File: config.mk
export PLATFORM = asap7
export DESIGN_NAME = decimal_input_unit_flat
export DESIGN_NICKNAME = d
export VERILOG_FILES = /design/src/rtl/decimal_input_unit_pkg.sv /design/src/rtl/decimal_input_unit_if.sv /design/src/rtl/decimal_input_unit_key_conditioner.sv /design/src/rtl/decimal_input_unit.sv /design/src/flat_wrapper.sv
export SDC_FILE = /design/constraint.sdc
export NUM_CORES = 1
export LEC_CHECK = 0
export ABC_CLOCK_PERIOD_IN_PS = 1693
export BUFFER_PORTS_ARGS = -buffer_cell BUFx2_ASAP7_75t_R
export CAP_MARGIN = 20
export CORE_MARGIN = 1.2
export CORE_UTILIZATION = 35
export CORNER = WC
export CTS_BUF_LIST = BUFx16f_ASAP7_75t_R
export DETAILED_ROUTE_END_ITERATION = 12
export PLACE_DENSITY = 0.54
export SYNTH_ARGS = -nofsm -noshare
export SYNTH_HDL_FRONTEND = slang
export SYNTH_HIERARCHICAL = 1
export SYNTH_MINIMUM_KEEP_SIZE = 0
export SYNTH_SLANG_ARGS = --single-unit
File: constraint.sdc
# times in ps, capacitances in fF
create_clock -name clk -period 1693 [get_ports clk]
set_input_delay 84.65 -clock clk [delete_from_list [all_inputs] [get_ports clk]]
set_output_delay 84.65 -clock clk [all_outputs]
set_load 5 [all_outputs]
File: src/rtl/decimal_input_unit_pkg.sv
// Shared types and constants for the decimal entry front end.
package decimal_input_unit_pkg;

  localparam int unsigned BCD_W = 4;

  localparam logic [9:0] MAX_POS_MAG = 10'd127;
  localparam logic [9:0] MAX_NEG_MAG = 10'd128;
  localparam logic [1:0] MAX_DIGITS  = 2'd3;

  typedef enum logic [1:0] {
    ST_IDLE    = 2'd0,
    ST_ENTRY   = 2'd1,
    ST_CONVERT = 2'd2
  } state_t;

  // Binary magnitude of a three-digit BCD entry {hundreds, tens, ones}.
  // The largest result is 999, so 10 bits always hold it.
  function automatic logic [9:0] bcd_to_mag(input logic [3*BCD_W-1:0] bcd);
    bcd_to_mag = 10'(bcd[11:8]) * 10'd100
               + 10'(bcd[7:4])  * 10'd10
               + 10'(bcd[3:0]);
  endfunction

endpackage

File: src/rtl/decimal_input_unit_if.sv
// Key inputs and entry/result outputs of the decimal entry unit.
// Signalling: there is no backpressure. value_valid is a one-cycle
// qualifier that marks the cycle in which value_out took a new value;
// value_out holds that value until the next successful commit or reset.
interface decimal_input_unit_if;
  import decimal_input_unit_pkg::*;

  logic [BCD_W-1:0]   digit_in;
  logic               digit_key;
  logic               sign_key;
  logic               enter_key;
  logic               clear_key;
  logic [7:0]         value_out;
  logic               value_valid;
  logic               overflow_err;
  logic               entry_sign;
  logic [3*BCD_W-1:0] entry_bcd;
  logic [1:0]         digit_count;
  state_t             fsm_state;

  modport master (
    output digit_in, digit_key, sign_key, enter_key, clear_key,
    input  value_out, value_valid, overflow_err, entry_sign, entry_bcd,
           digit_count, fsm_state
  );

  modport slave (
    input  digit_in, digit_key, sign_key, enter_key, clear_key,
    output value_out, value_valid, overflow_err, entry_sign, entry_bcd,
           digit_count, fsm_state
  );

endinterface

File: src/rtl/decimal_input_unit_key_conditioner.sv
// One raw button -> one-cycle pulse per press.
// Two-flop synchronizer, optional debounce (KEY_DEBOUNCE_EN), then a
// registered rising-edge detector. A held key produces a single pulse.
module key_conditioner #(
  parameter int unsigned DEBOUNCE_CYCLES = 250000
) (
  input  logic clk,
  input  logic rst_n,
  input  logic key_raw,
  output logic key_pulse
);

  if (DEBOUNCE_CYCLES < 1) begin : g_bad_debounce
    $error("DEBOUNCE_CYCLES must be at least 1");
  end

  logic sync1_q, sync2_q;
  logic level;
  logic level_prev_q;

  // Bring the asynchronous button level into the clk domain.
  always_ff @(posedge clk or negedge rst_n) begin
    if (!rst_n) begin
      sync1_q <= 1'b0;
      sync2_q <= 1'b0;
    end else begin
      sync1_q <= key_raw;
      sync2_q <= sync1_q;
    end
  end

`ifdef KEY_DEBOUNCE_EN
  localparam int unsigned CNT_W = $clog2(DEBOUNCE_CYCLES + 1);
  localparam logic [CNT_W-1:0] CNT_LAST = CNT_W'(DEBOUNCE_CYCLES - 1);

  logic             deb_q;
  logic [CNT_W-1:0] cnt_q;

  // Accept a new level only after it has differed from the current one
  // for DEBOUNCE_CYCLES consecutive cycles; any return restarts the count.
  always_ff @(posedge clk or negedge rst_n) begin
    if (!rst_n) begin
      deb_q <= 1'b0;
      cnt_q <= '0;
    end else if (sync2_q != deb_q) begin
      if (cnt_q == CNT_LAST) begin
        deb_q <= sync2_q;
        cnt_q <= '0;
      end else begin
        cnt_q <= cnt_q + 1'b1;
      end
    end else begin
      cnt_q <= '0;
    end
  end

  assign level = deb_q;
`else
  assign level = sync2_q;
`endif

  // Registered rising-edge detect on the conditioned level.
  always_ff @(posedge clk or negedge rst_n) begin
    if (!rst_n) begin
      level_prev_q <= 1'b0;
      key_pulse    <= 1'b0;
    end else begin
      level_prev_q <= level;
      key_pulse    <= level & ~level_prev_q;
    end
  end

endmodule

File: src/rtl/decimal_input_unit.sv
// Decimal entry front end: up to three BCD digits plus a sign are keyed
// in, then converted to an 8-bit two's-complement value with range check.
// Optional build macro: KEY_DEBOUNCE_EN (adds per-key debounce).
module decimal_input_unit
  import decimal_input_unit_pkg::*;
#(
  parameter int unsigned DEBOUNCE_CYCLES = 250000
) (
  input logic                 clk,
  input logic                 rst_n,
  decimal_input_unit_if.slave bus
);

  logic dig_p, sgn_p, ent_p, clr_p;

  key_conditioner #(.DEBOUNCE_CYCLES(DEBOUNCE_CYCLES)) u_kc_digit (
    .clk(clk), .rst_n(rst_n), .key_raw(bus.digit_key), .key_pulse(dig_p));
  key_conditioner #(.DEBOUNCE_CYCLES(DEBOUNCE_CYCLES)) u_kc_sign (
    .clk(clk), .rst_n(rst_n), .key_raw(bus.sign_key), .key_pulse(sgn_p));
  key_conditioner #(.DEBOUNCE_CYCLES(DEBOUNCE_CYCLES)) u_kc_enter (
    .clk(clk), .rst_n(rst_n), .key_raw(bus.enter_key), .key_pulse(ent_p));
  key_conditioner #(.DEBOUNCE_CYCLES(DEBOUNCE_CYCLES)) u_kc_clear (
    .clk(clk), .rst_n(rst_n), .key_raw(bus.clear_key), .key_pulse(clr_p));

  state_t             state_q, state_d;
  logic [3*BCD_W-1:0] bcd_q, bcd_d;
  logic               sign_q, sign_d;
  logic [1:0]         count_q, count_d;
  logic [7:0]         value_q, value_d;
  logic               valid_q, valid_d;
  logic               ovf_q, ovf_d;

  logic       digit_ok;
  logic [9:0] mag;
  logic       in_range;

  assign digit_ok = (bus.digit_in <= 4'd9) && (count_q < MAX_DIGITS);
  assign mag      = bcd_to_mag(bcd_q);
  assign in_range = sign_q ? (mag <= MAX_NEG_MAG) : (mag <= MAX_POS_MAG);

  // State and datapath registers.
  always_ff @(posedge clk or negedge rst_n) begin
    if (!rst_n) begin
      state_q <= ST_IDLE;
      bcd_q   <= '0;
      sign_q  <= 1'b0;
      count_q <= '0;
      value_q <= '0;
      valid_q <= 1'b0;
      ovf_q   <= 1'b0;
    end else begin
      state_q <= state_d;
      bcd_q   <= bcd_d;
      sign_q  <= sign_d;
      count_q <= count_d;
      value_q <= value_d;
      valid_q <= valid_d;
      ovf_q   <= ovf_d;
    end
  end

  // Next state and datapath updates. Only the highest-priority key pulse
  // in a cycle acts (clear > enter > sign > digit); CONVERT ignores keys.
  always_comb begin
    state_d = state_q;
    bcd_d   = bcd_q;
    sign_d  = sign_q;
    count_d = count_q;
    value_d = value_q;
    valid_d = 1'b0;
    ovf_d   = ovf_q;
    unique case (state_q)
      ST_IDLE, ST_ENTRY: begin
        if (clr_p) begin
          bcd_d   = '0;
          sign_d  = 1'b0;
          count_d = '0;
          ovf_d   = 1'b0;
          state_d = ST_IDLE;
        end else if (ent_p) begin
          state_d = ST_CONVERT;
        end else if (sgn_p) begin
          sign_d  = ~sign_q;
          state_d = ST_ENTRY;
        end else if (dig_p && digit_ok) begin
          bcd_d   = {bcd_q[2*BCD_W-1:0], bus.digit_in};
          count_d = count_q + 2'd1;
          ovf_d   = 1'b0;
          state_d = ST_ENTRY;
        end
      end
      ST_CONVERT: begin
        if (in_range) begin
          // "-0" negates to 0x00, and -128 wraps onto itself, both correct.
          value_d = sign_q ? (~mag[7:0] + 8'd1) : mag[7:0];
          valid_d = 1'b1;
          ovf_d   = 1'b0;
        end else begin
          ovf_d   = 1'b1;
        end
        bcd_d   = '0;
        sign_d  = 1'b0;
        count_d = '0;
        state_d = ST_IDLE;
      end
      default: state_d = ST_IDLE;
    endcase
  end

  assign bus.value_out    = value_q;
  assign bus.value_valid  = valid_q;
  assign bus.overflow_err = ovf_q;
  assign bus.entry_sign   = sign_q;
  assign bus.entry_bcd    = bcd_q;
  assign bus.digit_count  = count_q;
  assign bus.fsm_state    = state_q;

endmodule
File: src/flat_wrapper.sv
// flat-port wrapper written by rule: the top's interface ports become plain ports
module decimal_input_unit_flat import decimal_input_unit_pkg::*;
#(
  parameter int unsigned DEBOUNCE_CYCLES = 250000
)
  (clk, rst_n, bus_digit_in, bus_digit_key, bus_sign_key, bus_enter_key, bus_clear_key, bus_value_out, bus_value_valid, bus_overflow_err, bus_entry_sign, bus_entry_bcd, bus_digit_count, bus_fsm_state);
  decimal_input_unit_if bus_i ();
  input logic clk;
  input logic rst_n;
  input wire logic [$bits(bus_i.digit_in)-1:0] bus_digit_in;
  input wire logic [$bits(bus_i.digit_key)-1:0] bus_digit_key;
  input wire logic [$bits(bus_i.sign_key)-1:0] bus_sign_key;
  input wire logic [$bits(bus_i.enter_key)-1:0] bus_enter_key;
  input wire logic [$bits(bus_i.clear_key)-1:0] bus_clear_key;
  output wire logic [$bits(bus_i.value_out)-1:0] bus_value_out;
  output wire logic [$bits(bus_i.value_valid)-1:0] bus_value_valid;
  output wire logic [$bits(bus_i.overflow_err)-1:0] bus_overflow_err;
  output wire logic [$bits(bus_i.entry_sign)-1:0] bus_entry_sign;
  output wire logic [$bits(bus_i.entry_bcd)-1:0] bus_entry_bcd;
  output wire logic [$bits(bus_i.digit_count)-1:0] bus_digit_count;
  output wire logic [$bits(bus_i.fsm_state)-1:0] bus_fsm_state;
  assign bus_i.digit_in = bus_digit_in;
  assign bus_i.digit_key = bus_digit_key;
  assign bus_i.sign_key = bus_sign_key;
  assign bus_i.enter_key = bus_enter_key;
  assign bus_i.clear_key = bus_clear_key;
  assign bus_value_out = bus_i.value_out;
  assign bus_value_valid = bus_i.value_valid;
  assign bus_overflow_err = bus_i.overflow_err;
  assign bus_entry_sign = bus_i.entry_sign;
  assign bus_entry_bcd = bus_i.entry_bcd;
  assign bus_digit_count = bus_i.digit_count;
  assign bus_fsm_state = bus_i.fsm_state;
  decimal_input_unit #(.DEBOUNCE_CYCLES(DEBOUNCE_CYCLES)) u_core (.clk(clk), .rst_n(rst_n), .bus(bus_i));
endmodule
# == Yosys cells after proc, flatten, opt, wreduce, memory -nomap -nowiden ==
# Cells that the tools add are included.
# word_totals
register_bits,43
out_inout_bits,27
# op_classes
add_sub_neg,4
multipliers,2
magnitude_cmp,4
n_eq_ne,7
muxes,29
n_bitwise,10
reduce_logical,8
# ops
operator,n
$mux W12,4
$pmux W12 S2,1
$mux W2,9
$mux W1,11
$add A10 B4 Y10,1
$add A10 B8 Y10,1
$le A10 B7 Y1 const B,1
$le A10 B8 Y1 const B,1
$ne A3 B3 Y1 const B,3
$add A8 B1 Y8 const B,1
$mul A4 B5 Y8 const B,1
$mux W8,1
$not A8 Y8,1
$mul A4 B3 Y7 const B,1
$ne A5 B4 Y1 const B,1
$not A1 Y1,5
$and A1 B1 Y1,4
$le A4 B4 Y1 const B,1
$pmux W1 S2,2
$pmux W2 S2,1
$reduce_and A4 Y1,1
$ne A3 B2 Y1 const B,1
$reduce_and A3 Y1,1
$add A2 B1 Y2 const B,1
8 further kinds,9

# == Logic depth before layout (Yosys ltp) ==
# Gate-level depths: netlist (run 1).
# logic_depth
ltp_word,8
depth_mapped,18

# == By module ==
# The synthesis (run 1) kept the hierarchy.
# by_module_without_submodules
mod,n_inst,cells_per_inst,area_each_um2,seq_area_each_um2
decimal_input_unit,1,264,34.278,10.235
key_conditioner,4,9,1.881,1.516

# == Least setup slack after synthesis (run 1) ==
# Ideal clock, no wire load.
# synth_path
path_kind,register to register
from,"register u_core.bcd_q[4], in the netlist u_core/bus.entry_bcd[4]"
to,"register u_core.ovf_q, in the netlist u_core/bus.overflow_err"
setup_ps,33.0
t_arrival_ps,792.4
t_required_ps,1660.0
setup_slack_ps,867.7
stages_incl_launch_ff,19
path_buffers,4
period_less_slack_ps,825.3
cell_sequence,DFFASRHQNx1 > BUFx6f > BUFx2 > XNOR2x2 > FAx1 > MAJx2 > AO21x1 > OA21x2 > INVx1 > FAx1 > INVx1 > AND2x2 > AND2x2 > NAND3x1 > AO32x1 > BUFx6f > OR2x2 > AO32x1 > BUFx3
# synth_via
elab_chain_len,7
word_cells_on_any_way,8
classes_between,2 x add/sub; 1 x mul; 2 x order compare; 3 x mux
# synth_rtl
item,line_no,source
from (decl),decimal_input_unit.sv:26,"logic [3*BCD_W-1:0] bcd_q, bcd_d;"
from (signal assigned),decimal_input_unit.sv:45,bcd_q <= '0;
from (signal assigned),decimal_input_unit.sv:53,bcd_q <= bcd_d;
$mul A4 B3 Y7 *,decimal_input_unit_pkg.sv:20,+ 10'(bcd[7:4]) * 10'd10
$add A10 B8 Y10 *,decimal_input_unit_pkg.sv:20,
$add A10 B4 Y10 *,decimal_input_unit_pkg.sv:21,+ 10'(bcd[3:0]);
$le A10 B7 Y1 or $le A10 B8 Y1 (tied branches),decimal_input_unit.sv:39,assign in_range = sign_q ? (mag <= MAX_NEG_MAG) : (mag <= MAX_POS_MAG);
$mux W1 *,decimal_input_unit.sv:39,
$mux W1 *,decimal_input_unit.sv:93,if (in_range) begin
$pmux W1 S2 *,decimal_input_unit.sv:72,unique case (state_q)
to (signal assigned),decimal_input_unit.sv:58,ovf_q <= ovf_d;
to (decl),decimal_input_unit.sv:31,"logic ovf_q, ovf_d;"
# Mark *: on every way between the ends. The rest lies on a longest branch, timed or not.
# A chain may end at the register's enable or synchronous reset.

# == Final worst setup path (run 1) ==
# layout_path
from,"register u_core.bcd_q[5], in the netlist u_core/bus.entry_bcd[5]"
to,"register u_core.ovf_q, in the netlist u_core/bus.overflow_err"
# The elaborated chain is that of the path after synthesis.

==> summary.md, run 1 <==
| Metric | Value |
|---|---|
| Slew @ Worst Pin | around 260 ps |
| Wire length on M3 | around 360 um |
| Worst path required time | about 1700 ps |
| Leak | roughly 540 nW |
| Post-synthesis sequential area ratio | around two fifths |
| Vias/cell | 6.027 |
| Layout Skew | between 3 and 4 ps |
| Synthesized area | ~42 um2 |
| Synthesized flop and latch total | 43 |
| Root Buffer | BUFx16f |
| Fin crit period | around 950 ps |
| Asr flop ratio synth | 100.0% |
| Total grt overflow | 0 |
| Outcome | completed |
| Final hold violation count | 0 |
| CTS Sinks | 43 |
| Total vias in the final route | around 2700 |
| DIE WIDTH | approximately 13 um |
| Startpoint Class | flop |
| CTS-repair resized insts | 0 |
| Distinct cell type count of the synthesized netlist | 39 |
| Core Area | 114.3 um2 |
| Reg clk slew, reported paths | around 17 ps |
| Die Ht | 13.33 um |
| Pin count of the biggest net entering global routing | 37 |
| # Max-Cap Violations | 0 |
| Most used flip-flop cell after synthesis | DFFASRHQNx1 |
| Post-CTS Setup Bufs | 0 |
| Final wirelength | between 700 and 800 um |
| Pre-Repair DR Iteration Count | 4 |
| Worst-Skew Late Latency | approximately 57 ps |
| Post-DRT Antenna Nets | 0 |
| Yosys Warn Count | 37 |
| Clock buffer depth | 2 |
| Cells after Synth | 300 |
| Slew Limit Fails | 0 |
| RD Place Congestion | 0.5146 |
| Share of cells above drive strength 1 | 32.33% |
| TritonCTS Buffers | 5 |
| Fin crit share | 56.08% |
| Most common cell after layout, fill and taps aside | INVx1 |
| Dpl hpwl | around 560 um |
| Hold WS | roughly 27 ps |
| First-pass GRT wire length | between 1000 and 1500 um |
| WL M4 | between 40 and 50 um |
| Hold Crit Class | input port to asynchronous set/reset pin |
| Final setup fails | 0 |
| Most frequent cells in the layout | 50 x INVx1, 43 x DFFASRHQNx1, 43 x TIEHIx1, 37 x BUFx2, 19 x AO21x1 |
| Setup tns final | 0 ps |
| ANT cells | 0 |
| Vias in the first global route | 2500 |
| Area growth from synthesis to layout | 17.27% |
| Number of hold-repair buffers added at the cts stage | 0 |
| Boundary pin count | 37 |
| Max Fanout on Critical Path | 14 |
| Dpl ws | approximately 750 ps |
| Drt first-iter violations | approximately 100 |
| Avg WL per Cell | 1.632 um |
| NumNets Final | 378 |
| Row Count | 39 |
| # H-tree levels | 2 |
| Worst IR Drop VDD | about 0.85 mV |
| Avg Inst Size Synth | roughly 0.14 um2 |
| Unrepaired setup endpoints after global routing | false |
| M2 Routed Length | roughly 310 um |
| Max-slew headroom | between 10% and 20% |
| CP Capture Type | flop |
| Setup ws final | about 740 ps |
| Drt drc | 0 |
| Crit path arrival time | just under 1000 ps |
| Port bufs | 36 |
| Pwr Density | roughly 1400 mW/mm2 |
| Gr usage total | under 10% |
| CTS tree | done |
| Die area | 177.6 um2 |
| Crit Path Class | flop to flop |
| Fmax | about 1.1 GHz |
| Initial Utilization | between 30% and 40% |
[where the power goes]
group	leakage, nW	switching [mW]	total [mW]	internal, mW
logic	408	0.0106	0.0187	0.00769
clock network	39.8	0.0102	0.0270	0.0168
registers	94.9	0.00217	0.0232	0.0210
total	543	0.0230	0.0690	0.0455
[metal layers]
metal	global-route usage (%)	part of all wire, %	vias to the layer above
M1	-	-	1070
M7	0	0	-
M4	1.619	5.7	20
M5	0.8442	1.5	0
M6	0	0	0
M2	11.85	43	1496
M3	10.27	50	84
[state kept, by name, indices dropped and copies added (netlist names), 2 cells and up]
signal                  count
u_core/bus.digit_count      2
u_core/bus.entry_bcd       12
u_core/bus.fsm_state        2
u_core/bus.value_out        8
[cell type report]
| class | count | area, um2 |
|---|---|---|
| fillers | 600 | 65.27 |
| well taps | 78 | 2.274 |
| clock inverters | 3 | 0.4957 |
| tie cells | 43 | 1.881 |
| clock buffers | 5 | 1.604 |
| repair buffers | 37 | 2.697 |
| inverters | 57 | 2.712 |
| flip-flops and latches | 43 | 16.30 |
| multi-input cells | 177 | 21.05 |
[cell usage after synthesis, types with 3 or more instances]
cell type	count	area [um2]
AOI21x1	3	0.3499
OA21x2	15	1.531
BUFx3	4	0.3499
INVx1	50	2.187
AO32x1	4	0.4666
AND2x4	4	0.5832
AO21x1	19	1.662
OAI21x1	3	0.3499
NAND2x1	12	1.050
NAND3x1	4	0.6415
INVx2	3	0.1750
OAI22x1	13	1.895
OR4x1	13	1.327
OR3x1	9	0.7873
AND3x1	8	0.6998
OA211x2	5	0.5832
BUFx2	12	0.8748
INVx4	4	0.3499
XNOR2x2	16	2.566
TIEHIx1	5	0.2187
AND2x2	6	0.5249
NOR2x1	10	0.8748
DFFASRHQNx1	43	16.30
AND4x1	4	0.4082
FAx1	4	0.8165
XOR2x2	4	0.6415
OR2x2	4	0.3499
[cell families (layout without fill, tap and decap cells)]
kind of cell | count (synthesis) | after routing | share of synthesized area, %
compound gates | 76 | 76 | 22.08
flops | 43 | 43 | 39.00
simple gates | 75 | 75 | 18.03
xor+xnor | 20 | 20 | 7.674
other cells | 5 | 43 | 0.5232
buf+inv | 75 | 102 | 10.12
fa+ha+maj | 6 | 6 | 2.581
[through the flow]
step | instance area (um2) | utilization, % | std cells | power, mW
after floorplan | 43.46 | - | 338 | 0.03857
after global placement | 46.92 | 41.05 | 435 | 0.04241
after detailed placement | 46.92 | 41.05 | 435 | 0.04252
after CTS | 49.02 | 42.89 | 443 | 0.06963
after global routing | 49.02 | 42.89 | 443 | 0.07153
final | 49.02 | 42.89 | 443 | 0.06898
[path summary, 6_finish.rpt]
kind                                                     startpoint                                   to  slack, ps  cells after the start
worst max-delay path            u_core/bus.entry_bcd[5]$_DFFE_PN0P_  u_core/bus.overflow_err$_DFFE_PN0P_        744                     14
worst min-delay path                                          rst_n     u_core/bus.value_valid$_DFF_PN0_         27                      1
worst max register to register  u_core/bus.entry_bcd[5]$_DFFE_PN0P_  u_core/bus.overflow_err$_DFFE_PN0P_        744                     14
worst min register to register  u_core/u_kc_digit/sync1_q$_DFF_PN0_    u_core/u_kc_digit/level$_DFF_PN0_         67                      1
max in group asynchronous                                     rst_n  u_core/bus.entry_bcd[8]$_DFFE_PN0P_       1510                      2
min in group clk                                      bus_enter_key  u_core/u_kc_enter/sync1_q$_DFF_PN0_         29                      1
[worst max-delay path, cell delays in order, from the launching register on]
cell         delay [ps]
DFFASRHQNx1         169
FAx1                165
AND3x1               61
MAJx2                50
AO21x1               37
OA21x2               28
INVx1                18
FAx1                 83
INVx1                23
AND2x2               36
AND2x2               32
NAND3x1              24
AO32x1               91
OR2x2                58
AO32x1               36
Power figures use the tool's default switching activity.
==> run 2, diff against run 1 <==
--- a/config.mk
+++ b/config.mk
@@ -5,7 +5,7 @@
 export SDC_FILE = /design/constraint.sdc
 export NUM_CORES = 1
 export LEC_CHECK = 0
-export ABC_CLOCK_PERIOD_IN_PS = 1693
+export ABC_CLOCK_PERIOD_IN_PS = 770
 export BUFFER_PORTS_ARGS = -buffer_cell BUFx2_ASAP7_75t_R
 export CAP_MARGIN = 20
 export CORE_MARGIN = 1.2
@@ -13,7 +13,7 @@
 export CORNER = WC
 export CTS_BUF_LIST = BUFx16f_ASAP7_75t_R
 export DETAILED_ROUTE_END_ITERATION = 12
-export PLACE_DENSITY = 0.54
+export PLACE_DENSITY = 0.56
 export SYNTH_ARGS = -nofsm -noshare
 export SYNTH_HDL_FRONTEND = slang
 export SYNTH_HIERARCHICAL = 1
==> constraint.sdc (replaced) <==
# times in ps, capacitances in fF
create_clock -name clk -period 770 [get_ports clk]
set_input_delay 38.5 -clock clk [delete_from_list [all_inputs] [get_ports clk]]
set_output_delay 38.5 -clock clk [all_outputs]
set_load 5 [all_outputs]
==> run 2 against run 1 <==
Core utilization rose by 2.5 points. Worst setup slack got worse by 720 ps. Count of clock-buffer cells in the layout did not move. Largest cell class unchanged. Highest routed layer unchanged.
==> summary.md, run 2 (synthesis gave the netlist of run 1 again) <==
| Metric | Value |
|---|---|
| Outcome | completed |
| Wire length on M3 | 372 um |
| Hold WS | ~8 ps |
| NumNets Final | 410 |
| Net Sw Frac | 33.56% |
| WL M4 | about 36 um |
| Row Count | 39 |
| Initial Utilization | ~37% |
| Gr usage total | around 5.2% |
| Cells on Worst Hold Path | 2 |
| Top Usage Layer GRT | M2 |
| Setup tns final | 0 ps |
| Port bufs | 36 |
| Worst-Skew Late Latency | roughly 58 ps |
| Die Ht | about 13 um |
| Global routing usage on M4 | about 1.4% |
| FF/Latch Area | about 16 um2 |
| # Max-Cap Violations | 0 |
| Reg clk slew, reported paths | about 18 ps |
| CP Capture Type | flop |
| Power consumption | about 0.15 mW |
| Vias in the first global route | 2639 |
| Die area | between 150 and 200 um2 |
| Reg2Reg Depth | 13 |
| Clock buffer depth | 2 |
| Dpl hpwl | roughly 560 um |
| Fin crit share | 96.87% |
| Pint | 0.1016 mW |
| Area growth from synthesis to layout | 24.21% |
| Worst path required time | slightly below 800 ps |
| Total vias in the final route | 2925 |
| Worst IR Drop VDD | about 2.0 mV |
| Layout Skew | roughly 4.5 ps |
| RD Place Congestion | approximately 0.52 |
| Power share of the clock group | approximately two fifths |
| Grt M2 use | between 10% and 20% |
| Fmax | between 1 and 1.5 GHz |
| Share of cells above drive strength 1 | about two fifths |
| Crit Path Class | flop to flop |
| DIE WIDTH | about 13 um |
| Most common cell after layout, fill and taps aside | BUFx2 |
| Multi-input logic area | between 20 and 25 um2 |
| TritonCTS Buffers | 5 |
| Pin count of the biggest net entering global routing | 33 |
| Fillers | roughly 580 |
| Total grt overflow | 0 |
| Gate power share | approximately 29% |
| Crit path arrival time | ~770 ps |
| Root Buffer | BUFx16f |
| Drt drc | 0 |
| Max-slew headroom | between 10% and 20% |
| GR Layer Usage M3 | 10.41% |
| Boundary pin count | 37 |
| Hold Crit Class | input port to flop |
| Drt first-iter violations | 95 |
| Switching power | 0.05164 mW |
| Post-DRT Antenna Nets | 0 |
| Final hold violation count | 0 |
| Max reg flops | 12 |
| ANT cells | 0 |
| Avg WL per Cell | about 1.6 um |
| Fin util | 45.43% |
| Sequential share of power | around a third |
| Fin crit period | 745.9 ps |
| Final wirelength | 740 um |
| CTS tree | done |
| # H-tree levels | 2 |
| Unrepaired setup endpoints after global routing | true |
| Most frequent cells in the layout | 62 x BUFx2, 49 x INVx1, 43 x DFFASRHQNx1, 43 x TIEHIx1, 19 x AO21x1 |
| Startpoint Class | flop |
| Max Fanout on Critical Path | 6 |
| CTS Sinks | 43 |
| Final setup fails | 0 |
| Slew Limit Fails | 0 |
| Vias/cell | just over 6 |
| First-pass GRT wire length | 1231 um |
| Core Area | roughly 110 um2 |
| Leak | around 610 nW |
| Pwr Density | just under 3000 mW/mm2 |
| Pre-Repair DR Iteration Count | 2 |
| Slew @ Worst Pin | between 200 and 300 ps |
| M2 Routed Length | about 320 um |
run 2: area by class of cell:
type,count,share of cell area (%)
tap,78,4.381
clock buffer,5,3.089
tie,43,3.623
inverter,57,5.251
sequential,43,31.40
multi-input combinational,179,41.76
timing repair buffer,67,9.548
clock inverter,3,0.9548
run 2: worst max-delay path, cell delays in order, from the launching register on:
cell         delay (ps)
DFFASRHQNx1         113
FAx1                 99
AND3x1               43
MAJx2                45
AO21x1               37
OA21x2               30
INVx2                13
FAx1                 35
AND2x2               45
OA21x2               39
OR4x1                64
AO32x2               77
NOR3x2               30
OA21x2               42
run 2: worst paths after layout:
check / from / to / slack, ps
worst max-delay path: u_core/bus.entry_bcd[5]$_DFFE_PN0P_ / u_core/bus.value_out[1]$_DFFE_PN0P_ / 24
worst min-delay path: bus_sign_key / u_core/u_kc_sign/sync1_q$_DFF_PN0_ / 8
worst max register to register: u_core/bus.entry_bcd[5]$_DFFE_PN0P_ / u_core/bus.value_out[1]$_DFFE_PN0P_ / 24
worst min register to register: u_core/u_kc_digit/sync1_q$_DFF_PN0_ / u_core/u_kc_digit/level$_DFF_PN0_ / 66
max in group asynchronous: rst_n / u_core/bus.entry_bcd[10]$_DFFE_PN0P_ / 600
min in group asynchronous: rst_n / u_core/bus.value_valid$_DFF_PN0_ / 9
run 2: what timing repair did:
action / in CTS / in global routing
setup endpoints to repair: 9 / 9
pin swaps: 1 / 14
hold buffers: 5 / 0
gates cloned: 0 / 2
hold endpoints to repair: 15 / 0
setup buffers: 0 / 5
resized for setup: 2 / 4
run 2: per-layer routing:
| metal | vias up | share of wire, % |
|---|---|---|
| M1 | 1138 | - |
| M2 | 1659 | 43 |
| M3 | 107 | 50 |
| M4 | 21 | 4.9 |
| M5 | 0 | 1.8 |
| M6 | 0 | 0 |
| M7 | - | 0 |
run 2: metrics by stage:
stage                     cells  worst slack (ps)  instance area (um2)
after CTS                   468             1.473                50.97
after global routing        475            -9.392                51.92
final                       475             24.11                51.92
after global placement      455            -7.295                48.48
after floorplan             338            -42.08                43.64
after detailed placement    455            -20.28                48.48
run 2: power by group through the flow:
stage	Sequential [mW]	Combinational, mW	Clock [mW]
after floorplan	0.0500	0.0346	0
after global placement	0.0508	0.0428	0
after detailed placement	0.0509	0.0430	0
after CTS	0.0502	0.0434	0.0606
after global routing	0.0506	0.0465	0.0622
final	0.0501	0.0440	0.0597
==> run 3, diff against run 2 <==
--- a/config.mk
+++ b/config.mk
@@ -8,11 +8,11 @@
 export ABC_CLOCK_PERIOD_IN_PS = 770
 export BUFFER_PORTS_ARGS = -buffer_cell BUFx2_ASAP7_75t_R
 export CAP_MARGIN = 20
-export CORE_MARGIN = 1.2
 export CORE_UTILIZATION = 35
 export CORNER = WC
 export CTS_BUF_LIST = BUFx16f_ASAP7_75t_R
 export DETAILED_ROUTE_END_ITERATION = 12
+export GPL_TIMING_DRIVEN = 0
 export PLACE_DENSITY = 0.56
 export SYNTH_ARGS = -nofsm -noshare
 export SYNTH_HDL_FRONTEND = slang
==> run 3 against run 2 <==
The flow now finishes with violations (setup timing). Global-route usage up 0.83 points. Via count shrank 0.92%. Combinational power grew 5.2%. Cell area increased by 1.8%. Largest cell class unchanged. Non-clock buffer count increased by 7. Largest power group unchanged. Critical endpoint unchanged.
==> summary.md, run 3 (synthesis gave the netlist of run 1 again) <==
| Metric | Value |
|---|---|
| Initial Utilization | a little over a third |
| Setup ws final | -12.74 ps |
| FF-to-FF End | u_core/bus.value_out[1]$_DFFE_PN0P_ |
| Fillers | between 600 and 700 |
| Pre-Repair DR Iteration Count | 4 |
| Clock buffer depth | 2 |
| # H-tree levels | 2 |
| Power consumption | about 0.15 mW |
| CTS tree | done |
| Drt drc | 0 |
| Final wirelength | 788 um |
| Slew Limit Fails | 0 |
| Boundary pin count | 37 |
| Die area | between 150 and 200 um2 |
| Post-Place Cells | approximately 450 |
| Slew @ Worst Pin | approximately 180 ps |
| ANT cells | 0 |
| Drt first-iter violations | 82 |
| Worst-Skew Late Latency | ~56 ps |
| Max reg flops | 12 |
| Reg clk slew, reported paths | 17 ps |
| Leak | between 600 and 700 nW |
| Row Count | 40 |
| Gr usage total | about 6% |
| CP max-delay cell | DFFASRHQNx1 |
| Port bufs | 36 |
| Crit Path Class | flop to flop |
| Fin crit period | about 780 ps |
| Most common cell after layout, fill and taps aside | BUFx2 |
| Max-slew headroom | a little over two fifths |
| Avg WL per Cell | roughly 1.6 um |
| Total grt overflow | 0 |
| Worst IR Drop VDD | around 2.2 mV |
| Root Buffer | BUFx16f |
| # Max-Cap Violations | 0 |
| Hold Crit Class | input port to asynchronous set/reset pin |
| CP max stage delay | slightly above 90 ps |
| Crit path arrival time | ~810 ps |
| DIE WIDTH | ~13 um |
| Unrepaired setup endpoints after global routing | true |
| Core Area | roughly 120 um2 |
| NumNets Final | roughly 420 |
| First-pass GRT wire length | 1308 um |
| Outcome | complete, but fails checks |
| Reg2reg setup slack | -13 ps |
| TritonCTS Buffers | 5 |
| Startpoint Class | flop |
| Post-route insts no fill | just under 500 |
| Ordered cell list for the critical path | BUFx6f -> BUFx12f -> XNOR2x2 -> FAx1 -> MAJx2 -> AO21x1 -> OA21x2 -> INVx2 -> FAx1 -> INVx1 -> AND2x2 -> AND2x4 -> NAND3x1 -> AO32x1 -> BUFx6f -> NOR3x2 -> OA21x2 |
| CP Capture Type | flop |
| Final hold violation count | 0 |
| Reg2Reg Launch Point | u_core/bus.entry_bcd[4]$_DFFE_PN0P_ |
| Die Ht | around 13 um |
| Pwr Density | slightly below 3000 mW/mm2 |
| Dpl hpwl | approximately 580 um |
| CTS Sinks | 43 |
| Max Fanout on Critical Path | 6 |
| Post-DRT Antenna Nets | 0 |
| CP delay by family, top | adder cells |
| Failing checks | setup timing |
| Share of cells above drive strength 1 | about two fifths |
| Fmax | approximately 1.3 GHz |
| Vias/cell | roughly 6 |
| Reg2Reg Depth | 17 |
| WP buf/inv | 5 |
| Most frequent cells in the layout | 65 x BUFx2, 49 x INVx1, 43 x DFFASRHQNx1, 43 x TIEHIx1, 19 x AO21x1 |
| Layout Skew | 3.307 ps |
| Vias in the first global route | around 2800 |
| Total vias in the final route | 2898 |
| Worst path required time | just under 800 ps |
| Area growth from synthesis to layout | 26.44% |
| Fin crit share | 101.7% |
| Final setup fails | 10 |
| Pin count of the biggest net entering global routing | between 40 and 50 |
| RD Place Congestion | approximately 0.53 |
==> run 3: what timing repair did <==
item                                    CTS  global route
resized for setup                         4             0
hold buffers                              4             1
hold endpoints to repair                  4             6
setup buffers                            13             0
cloned                                    2             0
pin swaps                                13             1
endpoints found under the setup margin   10            10
==> run 3: how the worst max path moves through the flow <==
stage | from | to | depth (start not counted) | slack [ps]
after floorplan | u_core/bus.entry_bcd[6]$_DFFE_PN0P_ | u_core/bus.overflow_err$_DFFE_PN0P_ | 17 | -42
after global placement | u_core/bus.entry_bcd[4]$_DFFE_PN0P_ | u_core/bus.overflow_err$_DFFE_PN0P_ | 18 | -86
after detailed placement | u_core/bus.entry_bcd[4]$_DFFE_PN0P_ | u_core/bus.overflow_err$_DFFE_PN0P_ | 18 | -90
after CTS | u_core/bus.entry_bcd[4]$_DFFE_PN0P_ | u_core/bus.value_out[3]$_DFFE_PN0P_ | 17 | -15
after global routing | u_core/bus.entry_bcd[4]$_DFFE_PN0P_ | u_core/bus.value_out[2]$_DFFE_PN0P_ | 17 | -40
final | u_core/bus.entry_bcd[4]$_DFFE_PN0P_ | u_core/bus.value_out[1]$_DFFE_PN0P_ | 17 | -13
==> run 3: through the flow <==
stage                     setup TNS, ps  hold WS [ps]  cell area [um2]  worst slack (ps)  utilization [%]
after floorplan                  -270.8         10.25            43.64            -42.08                -
after global placement           -730.6         45.42            48.60            -85.56            41.46
after detailed placement         -780.8         45.42            48.60            -89.98            41.46
after CTS                        -124.1         8.211            52.31            -14.73            44.63
after global routing             -365.9         3.730            52.85            -39.55            45.09
final                            -102.7         2.274            52.85            -12.74            45.09
==> run 3: final cells by class <==
class                      instances  area [um2]  share of cell area (%)
buffer                            17       1.677                   3.172
clock buffer                       5       1.604                   3.034
clock inverter                     3      0.4374                  0.8276
inverter                          57       2.726                   5.159
multi-input combinational        178       21.40                   40.50
sequential                        43       16.30                   30.84
tap                               80       2.333                   4.414
tie                               43       1.881                   3.559
timing repair buffer              57       4.491                   8.497
==> run 3: power breakdown <==
part / leakage [nW] / total (mW) / internal [mW] / switching [mW]
registers: 94.9 / 0.0497 / 0.0461 / 0.00346
logic: 498 / 0.0463 / 0.0201 / 0.0257
clock network: 38.7 / 0.0579 / 0.0363 / 0.0215
==> run 3: routing by layer <==
layer	routed length (um)	track usage, %	up-vias
M7	0	0	-
M6	0	0	0
M5	12	1.193	0
M4	48	1.756	17
M3	413	12.94	103
M2	313	13.22	1631
M1	-	-	1147
